<file path="src/rtl/sap_1_controller_sequencer_if.sv">
// SAP-1 controller/datapath control bundle: opcode in, ring state and
// control lines out. ILL exists only when SAP_1_ILLEGAL_TRAP_EN is defined.
interface sap_1_controller_sequencer_if #(
   parameter int OPCODE_WIDTH = 4
);
   logic [OPCODE_WIDTH-1:0] IR_OP;
   logic [5:0]              T;
   logic Cp, Ep, Lm, CE, Li, Ei, La, Ea, Su, Eu, Lb, Lo;
   logic HLT;
`ifdef SAP_1_ILLEGAL_TRAP_EN
   logic ILL;
`endif

   // controller side
   modport master (
      input  IR_OP,
      output T, Cp, Ep, Lm, CE, Li, Ei, La, Ea, Su, Eu, Lb, Lo, HLT
`ifdef SAP_1_ILLEGAL_TRAP_EN
      , output ILL
`endif
   );

   // datapath side
   modport slave (
      output IR_OP,
      input  T, Cp, Ep, Lm, CE, Li, Ei, La, Ea, Su, Eu, Lb, Lo, HLT
`ifdef SAP_1_ILLEGAL_TRAP_EN
      , input  ILL
`endif
   );
endinterface

</file>
<file path="src/rtl/sap_1_controller_sequencer.sv">
// SAP-1 controller-sequencer: six-state one-hot ring (T1..T6) plus opcode
// decode driving every datapath control line. Sticky halt, optional early
// return to T1 (SKIP_IDLE), optional illegal-opcode trap selected by the
// SAP_1_ILLEGAL_TRAP_EN macro (undefined: undefined opcodes run as NOP).
//
// state | meaning
// T1    | fetch: PC onto bus, load MAR
// T2    | fetch: increment PC
// T3    | fetch: RAM onto bus, load IR
// T4    | execute 1 (also the parking state once halted)
// T5    | execute 2
// T6    | execute 3
module sap_1_controller_sequencer #(
   parameter int OPCODE_WIDTH = 4,
   parameter int OP_LDA       = 0,
   parameter int OP_ADD       = 1,
   parameter int OP_SUB       = 2,
   parameter int OP_OUT       = 14,
   parameter int OP_HLT       = 15,
   parameter bit SKIP_IDLE    = 1'b0
) (
   input logic                          CLK,
   input logic                          CLR,
   sap_1_controller_sequencer_if.master ctl_if
);

   if (OPCODE_WIDTH < 3) begin : g_width_check
      $error("sap_1_controller_sequencer: OPCODE_WIDTH must be at least 3");
   end

   typedef enum logic [5:0] {
      ST_T1 = 6'b000001,
      ST_T2 = 6'b000010,
      ST_T3 = 6'b000100,
      ST_T4 = 6'b001000,
      ST_T5 = 6'b010000,
      ST_T6 = 6'b100000
   } state_e;

   localparam logic [OPCODE_WIDTH-1:0] LP_LDA = OP_LDA[OPCODE_WIDTH-1:0];
   localparam logic [OPCODE_WIDTH-1:0] LP_ADD = OP_ADD[OPCODE_WIDTH-1:0];
   localparam logic [OPCODE_WIDTH-1:0] LP_SUB = OP_SUB[OPCODE_WIDTH-1:0];
   localparam logic [OPCODE_WIDTH-1:0] LP_OUT = OP_OUT[OPCODE_WIDTH-1:0];
   localparam logic [OPCODE_WIDTH-1:0] LP_HLT = OP_HLT[OPCODE_WIDTH-1:0];

   state_e r_state;
   state_e w_state_nxt;
   logic   r_halted;
   logic   w_halted_nxt;
`ifdef SAP_1_ILLEGAL_TRAP_EN
   logic   r_ill;
   logic   w_ill_nxt;
`endif

   logic w_op_lda, w_op_add, w_op_sub, w_op_out, w_op_hlt, w_op_alu;
   logic w_cp, w_ep, w_lm, w_ce, w_li, w_ei, w_la, w_ea, w_su, w_eu, w_lb, w_lo;
   logic w_run;

   assign w_op_lda = (ctl_if.IR_OP == LP_LDA);
   assign w_op_add = (ctl_if.IR_OP == LP_ADD);
   assign w_op_sub = (ctl_if.IR_OP == LP_SUB);
   assign w_op_out = (ctl_if.IR_OP == LP_OUT);
   assign w_op_hlt = (ctl_if.IR_OP == LP_HLT);
   assign w_op_alu = w_op_add | w_op_sub;

   // State register: ring position, sticky halt and trap flag; CLR wins.
   always_ff @(posedge CLK) begin
      if (CLR) begin
         r_state  <= ST_T1;
         r_halted <= 1'b0;
`ifdef SAP_1_ILLEGAL_TRAP_EN
         r_ill    <= 1'b0;
`endif
      end else begin
         r_state  <= w_state_nxt;
         r_halted <= w_halted_nxt;
`ifdef SAP_1_ILLEGAL_TRAP_EN
         r_ill    <= w_ill_nxt;
`endif
      end
   end

   // Next ring position and raw control lines from ring state and opcode.
   always_comb begin
      w_state_nxt  = r_state;
      w_halted_nxt = r_halted;
`ifdef SAP_1_ILLEGAL_TRAP_EN
      w_ill_nxt    = r_ill;
`endif
      w_cp = 1'b0; w_ep = 1'b0; w_lm = 1'b0; w_ce = 1'b0;
      w_li = 1'b0; w_ei = 1'b0; w_la = 1'b0; w_ea = 1'b0;
      w_su = 1'b0; w_eu = 1'b0; w_lb = 1'b0; w_lo = 1'b0;
      if (!r_halted) begin
         case (r_state)
            ST_T1: begin
               w_ep = 1'b1;
               w_lm = 1'b1;
               w_state_nxt = ST_T2;
            end
            ST_T2: begin
               w_cp = 1'b1;
               w_state_nxt = ST_T3;
            end
            ST_T3: begin
               w_ce = 1'b1;
               w_li = 1'b1;
               w_state_nxt = ST_T4;
            end
            ST_T4: begin
               if (w_op_lda || w_op_alu) begin
                  w_ei = 1'b1;
                  w_lm = 1'b1;
                  w_state_nxt = ST_T5;
               end else if (w_op_out) begin
                  w_ea = 1'b1;
                  w_lo = 1'b1;
                  w_state_nxt = SKIP_IDLE ? ST_T1 : ST_T5;
               end else if (w_op_hlt) begin
                  // park in T4; the halted flag blanks all lines from here on
                  w_halted_nxt = 1'b1;
               end else begin
`ifdef SAP_1_ILLEGAL_TRAP_EN
                  w_halted_nxt = 1'b1;
                  w_ill_nxt    = 1'b1;
`else
                  w_state_nxt = SKIP_IDLE ? ST_T1 : ST_T5;
`endif
               end
            end
            ST_T5: begin
               if (w_op_lda) begin
                  w_ce = 1'b1;
                  w_la = 1'b1;
                  w_state_nxt = SKIP_IDLE ? ST_T1 : ST_T6;
               end else if (w_op_alu) begin
                  w_ce = 1'b1;
                  w_lb = 1'b1;
                  w_state_nxt = ST_T6;
               end else begin
                  w_state_nxt = ST_T6;
               end
            end
            ST_T6: begin
               if (w_op_alu) begin
                  w_eu = 1'b1;
                  w_la = 1'b1;
                  w_su = w_op_sub;
               end
               w_state_nxt = ST_T1;
            end
            default: w_state_nxt = ST_T1;
         endcase
      end
   end

   assign w_run = ~CLR & ~r_halted;

   assign ctl_if.T   = r_state;
   assign ctl_if.HLT = r_halted;
`ifdef SAP_1_ILLEGAL_TRAP_EN
   assign ctl_if.ILL = r_ill;
`endif
   assign ctl_if.Cp = w_cp & w_run;
   assign ctl_if.Ep = w_ep & w_run;
   assign ctl_if.Lm = w_lm & w_run;
   assign ctl_if.CE = w_ce & w_run;
   assign ctl_if.Li = w_li & w_run;
   assign ctl_if.Ei = w_ei & w_run;
   assign ctl_if.La = w_la & w_run;
   assign ctl_if.Ea = w_ea & w_run;
   assign ctl_if.Su = w_su & w_run;
   assign ctl_if.Eu = w_eu & w_run;
   assign ctl_if.Lb = w_lb & w_run;
   assign ctl_if.Lo = w_lo & w_run;

endmodule
</file>
<file path="src/flat_wrapper.sv">
// flat-port wrapper written by rule: the top's interface ports become plain ports
module sap_1_controller_sequencer_flat 
#(
   parameter int OPCODE_WIDTH = 4,
   parameter int OP_LDA       = 0,
   parameter int OP_ADD       = 1,
   parameter int OP_SUB       = 2,
   parameter int OP_OUT       = 14,
   parameter int OP_HLT       = 15,
   parameter bit SKIP_IDLE    = 1'b0
)
  (CLK, CLR, ctl_if_IR_OP, ctl_if_T, ctl_if_Cp, ctl_if_Ep, ctl_if_Lm, ctl_if_CE, ctl_if_Li, ctl_if_Ei, ctl_if_La, ctl_if_Ea, ctl_if_Su, ctl_if_Eu, ctl_if_Lb, ctl_if_Lo, ctl_if_HLT);
  sap_1_controller_sequencer_if #(.OPCODE_WIDTH(OPCODE_WIDTH)) ctl_if_i ();
  input logic CLK;
  input logic CLR;
  input wire logic [$bits(ctl_if_i.IR_OP)-1:0] ctl_if_IR_OP;
  output wire logic [$bits(ctl_if_i.T)-1:0] ctl_if_T;
  output wire logic [$bits(ctl_if_i.Cp)-1:0] ctl_if_Cp;
  output wire logic [$bits(ctl_if_i.Ep)-1:0] ctl_if_Ep;
  output wire logic [$bits(ctl_if_i.Lm)-1:0] ctl_if_Lm;
  output wire logic [$bits(ctl_if_i.CE)-1:0] ctl_if_CE;
  output wire logic [$bits(ctl_if_i.Li)-1:0] ctl_if_Li;
  output wire logic [$bits(ctl_if_i.Ei)-1:0] ctl_if_Ei;
  output wire logic [$bits(ctl_if_i.La)-1:0] ctl_if_La;
  output wire logic [$bits(ctl_if_i.Ea)-1:0] ctl_if_Ea;
  output wire logic [$bits(ctl_if_i.Su)-1:0] ctl_if_Su;
  output wire logic [$bits(ctl_if_i.Eu)-1:0] ctl_if_Eu;
  output wire logic [$bits(ctl_if_i.Lb)-1:0] ctl_if_Lb;
  output wire logic [$bits(ctl_if_i.Lo)-1:0] ctl_if_Lo;
  output wire logic [$bits(ctl_if_i.HLT)-1:0] ctl_if_HLT;
  assign ctl_if_i.IR_OP = ctl_if_IR_OP;
  assign ctl_if_T = ctl_if_i.T;
  assign ctl_if_Cp = ctl_if_i.Cp;
  assign ctl_if_Ep = ctl_if_i.Ep;
  assign ctl_if_Lm = ctl_if_i.Lm;
  assign ctl_if_CE = ctl_if_i.CE;
  assign ctl_if_Li = ctl_if_i.Li;
  assign ctl_if_Ei = ctl_if_i.Ei;
  assign ctl_if_La = ctl_if_i.La;
  assign ctl_if_Ea = ctl_if_i.Ea;
  assign ctl_if_Su = ctl_if_i.Su;
  assign ctl_if_Eu = ctl_if_i.Eu;
  assign ctl_if_Lb = ctl_if_i.Lb;
  assign ctl_if_Lo = ctl_if_i.Lo;
  assign ctl_if_HLT = ctl_if_i.HLT;
  sap_1_controller_sequencer #(.OPCODE_WIDTH(OPCODE_WIDTH), .OP_LDA(OP_LDA), .OP_ADD(OP_ADD), .OP_SUB(OP_SUB), .OP_OUT(OP_OUT), .OP_HLT(OP_HLT), .SKIP_IDLE(SKIP_IDLE)) u_core (.CLK(CLK), .CLR(CLR), .ctl_if(ctl_if_i));
endmodule
</file>
<file path="config.mk">
export PLATFORM = ihp-sg13g2
export DESIGN_NAME = sap_1_controller_sequencer_flat
export DESIGN_NICKNAME = d
export VERILOG_FILES = /design/src/rtl/sap_1_controller_sequencer_if.sv /design/src/rtl/sap_1_controller_sequencer.sv /design/src/flat_wrapper.sv
export SDC_FILE = /design/constraint.sdc
export NUM_CORES = 1
export LEC_CHECK = 0
export BUFFER_PORTS_ARGS = -buffer_cell sg13g2_buf_4
export CORE_AREA = 20 20 83 86
export DETAILED_ROUTE_END_ITERATION = 8
export DIE_AREA = 0 0 103 106
export PLACE_DENSITY = 0.57
export SLEW_MARGIN = 25
export SYNTH_ARGS = -nofsm -noshare
export SYNTH_HDL_FRONTEND = slang
export SYNTH_SLANG_ARGS = --single-unit
</file>
<file path="constraint.sdc">
create_clock -name CLK -period 1.2 [get_ports CLK]
set_input_delay 0.06 -clock CLK [delete_from_list [all_inputs] [get_ports CLK]]
set_output_delay 0.06 -clock CLK [all_outputs]
set_load 0.02 [all_outputs]
</file>
==> impl_metrics.yaml <==
worst_setup_path:
  critical_path.max_fanout: 7
  r2r_cells: 6
  r2r_slack_ns: 0.12
  endpoint: "ctl_if_Ea"
  end_kind: "output pin"
  critical_path_buf_inv_count: 2
  rr_endpoint: "u_core.ctl_if.T[2]"
  cp.depth: 5
  cp.required_ns: 1.14
  worstSetupStartpointType: "flip-flop"
  worstPathCellList: "nor4_2 -> buf_1 -> nand2_2 -> nor2_1 -> buf_4"
  crit_path_max_incr_delay_ns: 0.23
  worstPathArrival_ns: 1.04
  slowest_stage: "dfrbpq_2"
  critPathLaunch: "u_core.ctl_if.T[5]"
  critPathKind: "flip-flop to output pin"
  r2r_start: "u_core.ctl_if.T[5]"
  critPathTopFamily: "simple AND/OR/NAND/NOR gates"
yosys:
  synth_comb_area_leader: "simple AND/OR/NAND/NOR gates"
  synth_seq_cells: 7
  synth_xor_area_share_pct: 0
  synth_area_um2: 1060
  avgSynthCellArea_um2: 13.4
  ys_types: 25
  synth-compound-area-share_pct: 14.6
  yosysWarnings: 1
  synth.mux.area_fraction_pct: 0
  yosysSeqAreaShare_pct: 32.5
  synth-simple-area-share_pct: 46.9
  syn_inst: 79
clocking:
  cts_max_path_buffers: 2
  ctsHoldBuffers: 0
  clkTransAtPathRegs_ns: 0.05
  cts.htree.levels: 1
  cts_root_buffer: "buf_2"
  numCtsBuffers: 3
  cts_tree: "built"
  clock_latency_ns: 0.16
  numClockSinks: 7
job:
  drv_cap: 0
power_and_ir_drop:
  p_per_area_nw_per_um2: 395
  leakage_uw: 0.150
  ir_worst_vdd_mv: 1.98
  p_total_uw: 585
sta:
  skew_ns: 0.0103
  rsz0062_at_grt: "true"
  fmax_mhz: 909
  slew_viol_final: 0
  drv_fanout: 0
  period_needed_ns: 1.10
  finalHoldViolCount: 0
  worst_pin_slew_ns: 0.198
  slew_headroom_pct: 92.1
  finalSetupViolations: 0
  worst_slack_ns: 0.0999
  post-route-period-util_pct: 91.7
run_status:
  status: "finished, final reports clean"
die:
  rows: 16
  coreArea_um2: 3770
  die_x_um: 103
  tap_cells: 0
  start_util_pct: 28.0
  die_height_um: 106
  dieArea_um2: 10900
  ios: 25
route:
  drc_errors: 0
  via_per_inst: 5.60
  drt_iter0_drc: 23
  routed_wl_um: 2660
  ant_nets: 0
  vias: 638
  dr.pass1.iters: 3
  wl_per_cell_um: 23.3
grt:
  grt_use_total_pct: 3.48
  busiest_layer: "Metal2"
  grt_pass1_vias: 632
  grt_use_metal4_pct: 0
  metal3_usage_pct: 5.13
  grt_antenna_before_repair: 0
  grt_util_metal2_pct: 9.43
  grt_pass1_wl_um: 4050
  grt_max_degree: 9
  grt.overflow.total: 0
finish:
  nFillCells: 256
  syn_to_final_growth_pct: 40.2
  drive_above_1_share_pct: 30.7
  n_antenna_cell: 0
  fin_nets: 121
place:
  hpwl_um: 2260
  dp_slack_ns: 0.186
  io_buffers: 24
  place_congestion: 0.498
min_path:
  hold_class: "primary input to flip-flop"
==> synthesized netlist by cell type (all sizes together) <==
| library cell | number | area share (%) |
|---|---|---|
| nor4 | 5 | 7.2 |
| a21oi | 3 | 2.6 |
| nand2 | 4 | 3.4 |
| tiehi | 1 | 0.69 |
| nor3 | 4 | 3.4 |
| nor2b | 10 | 8.6 |
| and3 | 3 | 3.6 |
| nor2 | 12 | 8.6 |
| nand2b | 2 | 1.7 |
| or4 | 1 | 1.4 |
| and4 | 1 | 1.4 |
| or3 | 1 | 1.2 |
| dfrbpq | 7 | 32 |
| a21o | 5 | 6.0 |
| o21ai | 7 | 6.0 |
| buf | 3 | 3.8 |
| or2 | 2 | 1.7 |
| inv | 3 | 1.5 |
| nand3 | 3 | 2.6 |
| nand4 | 2 | 2.1 |
==> metrics by stage <==
stage	std cells	TNS (ns)	hold slack (ns)	util, %	instance area [um2]
after floorplan	85	0	0.220	-	1100
after global placement	108	0	0.325	37.7	1420
after detailed placement	108	0	0.318	37.7	1420
after CTS	113	0	0.158	38.8	1460
after global routing	114	-0.0138	0.161	39.2	1480
final	114	0	0.160	39.2	1480
==> per-layer routing <==
layer	routed length [um]	part of all wire, %	vias up
Metal5	0	0	-
Metal1	-	-	347
Metal2	1490	56	285
Metal3	1150	43	6
Metal4	20	0.75	0
==> cell families after synthesis <==
| family | count (synthesis) |
|---|---|
| buffers and inverters | 6 |
| other | 1 |
| AO/OA/AOI/OAI | 15 |
| AND/OR/NAND/NOR | 50 |
| flip-flops | 7 |
==> where the power goes <==
| group | internal [uW] | switching, uW |
|---|---|---|
| clock | 51.9 | 57.8 |
| combinational | 61.7 | 66.0 |
| sequential | 331 | 16.2 |
==> cell type report <==
class                   count  area [um2]  area share (%)
multi-input cells          65         657            44.4
inverters                   3        16.3            1.10
clock inverters             1        5.44           0.368
repair buffers             28         377            25.5
clock buffers               3        27.2            1.84
flip-flops and latches      7         347            23.4
tie cells                   7        50.8            3.43
==> layout by cell type (no fill, tap or decap), drive strengths merged, types with 2 or more instances in the layout <==
master	n
or2	2
dfrbpq	7
nand4	2
nor4	5
nand2b	2
nor3	4
buf	31
a21o	5
o21ai	7
nor2b	10
nor2	12
and3	3
tiehi	7
a21oi	3
nand3	3
inv	4
nand2	4
==> worst reg2reg max path: stages, from the launching register on <==
cell	delay [ns]
dfrbpq_2	0.23
nor4_2	0.19
buf_1	0.13
buf_1	0.08
nand3_1	0.11
nand2_1	0.11
a21o_1	0.12
==> timing repair <==
item                       in CTS  in global routing
pin swaps                       1                  1
setup buffers                   1                  1
setup endpoints to repair       1                  2
resized for setup               0                  3
==> state kept, by name, summed over array words and instances (netlist names) <==
signal	cells
u_core.ctl_if.HLT	1
u_core.ctl_if.T	6
==> worst min-delay path by stage <==
stage | start | cells after the start | slack [ns] | to
floorplan | ctl_if_IR_OP[2] | 2 | 0.22 | ctl_if_Ea
global route | CLR | 3 | 0.16 | u_core.ctl_if.T[1]
finish | CLR | 3 | 0.16 | u_core.ctl_if.T[1]
CTS | CLR | 3 | 0.16 | u_core.ctl_if.T[1]
detailed placement | CLR | 3 | 0.32 | u_core.ctl_if.T[1]
global placement | CLR | 3 | 0.32 | u_core.ctl_if.T[1]
Power figures use the tool's default switching activity.
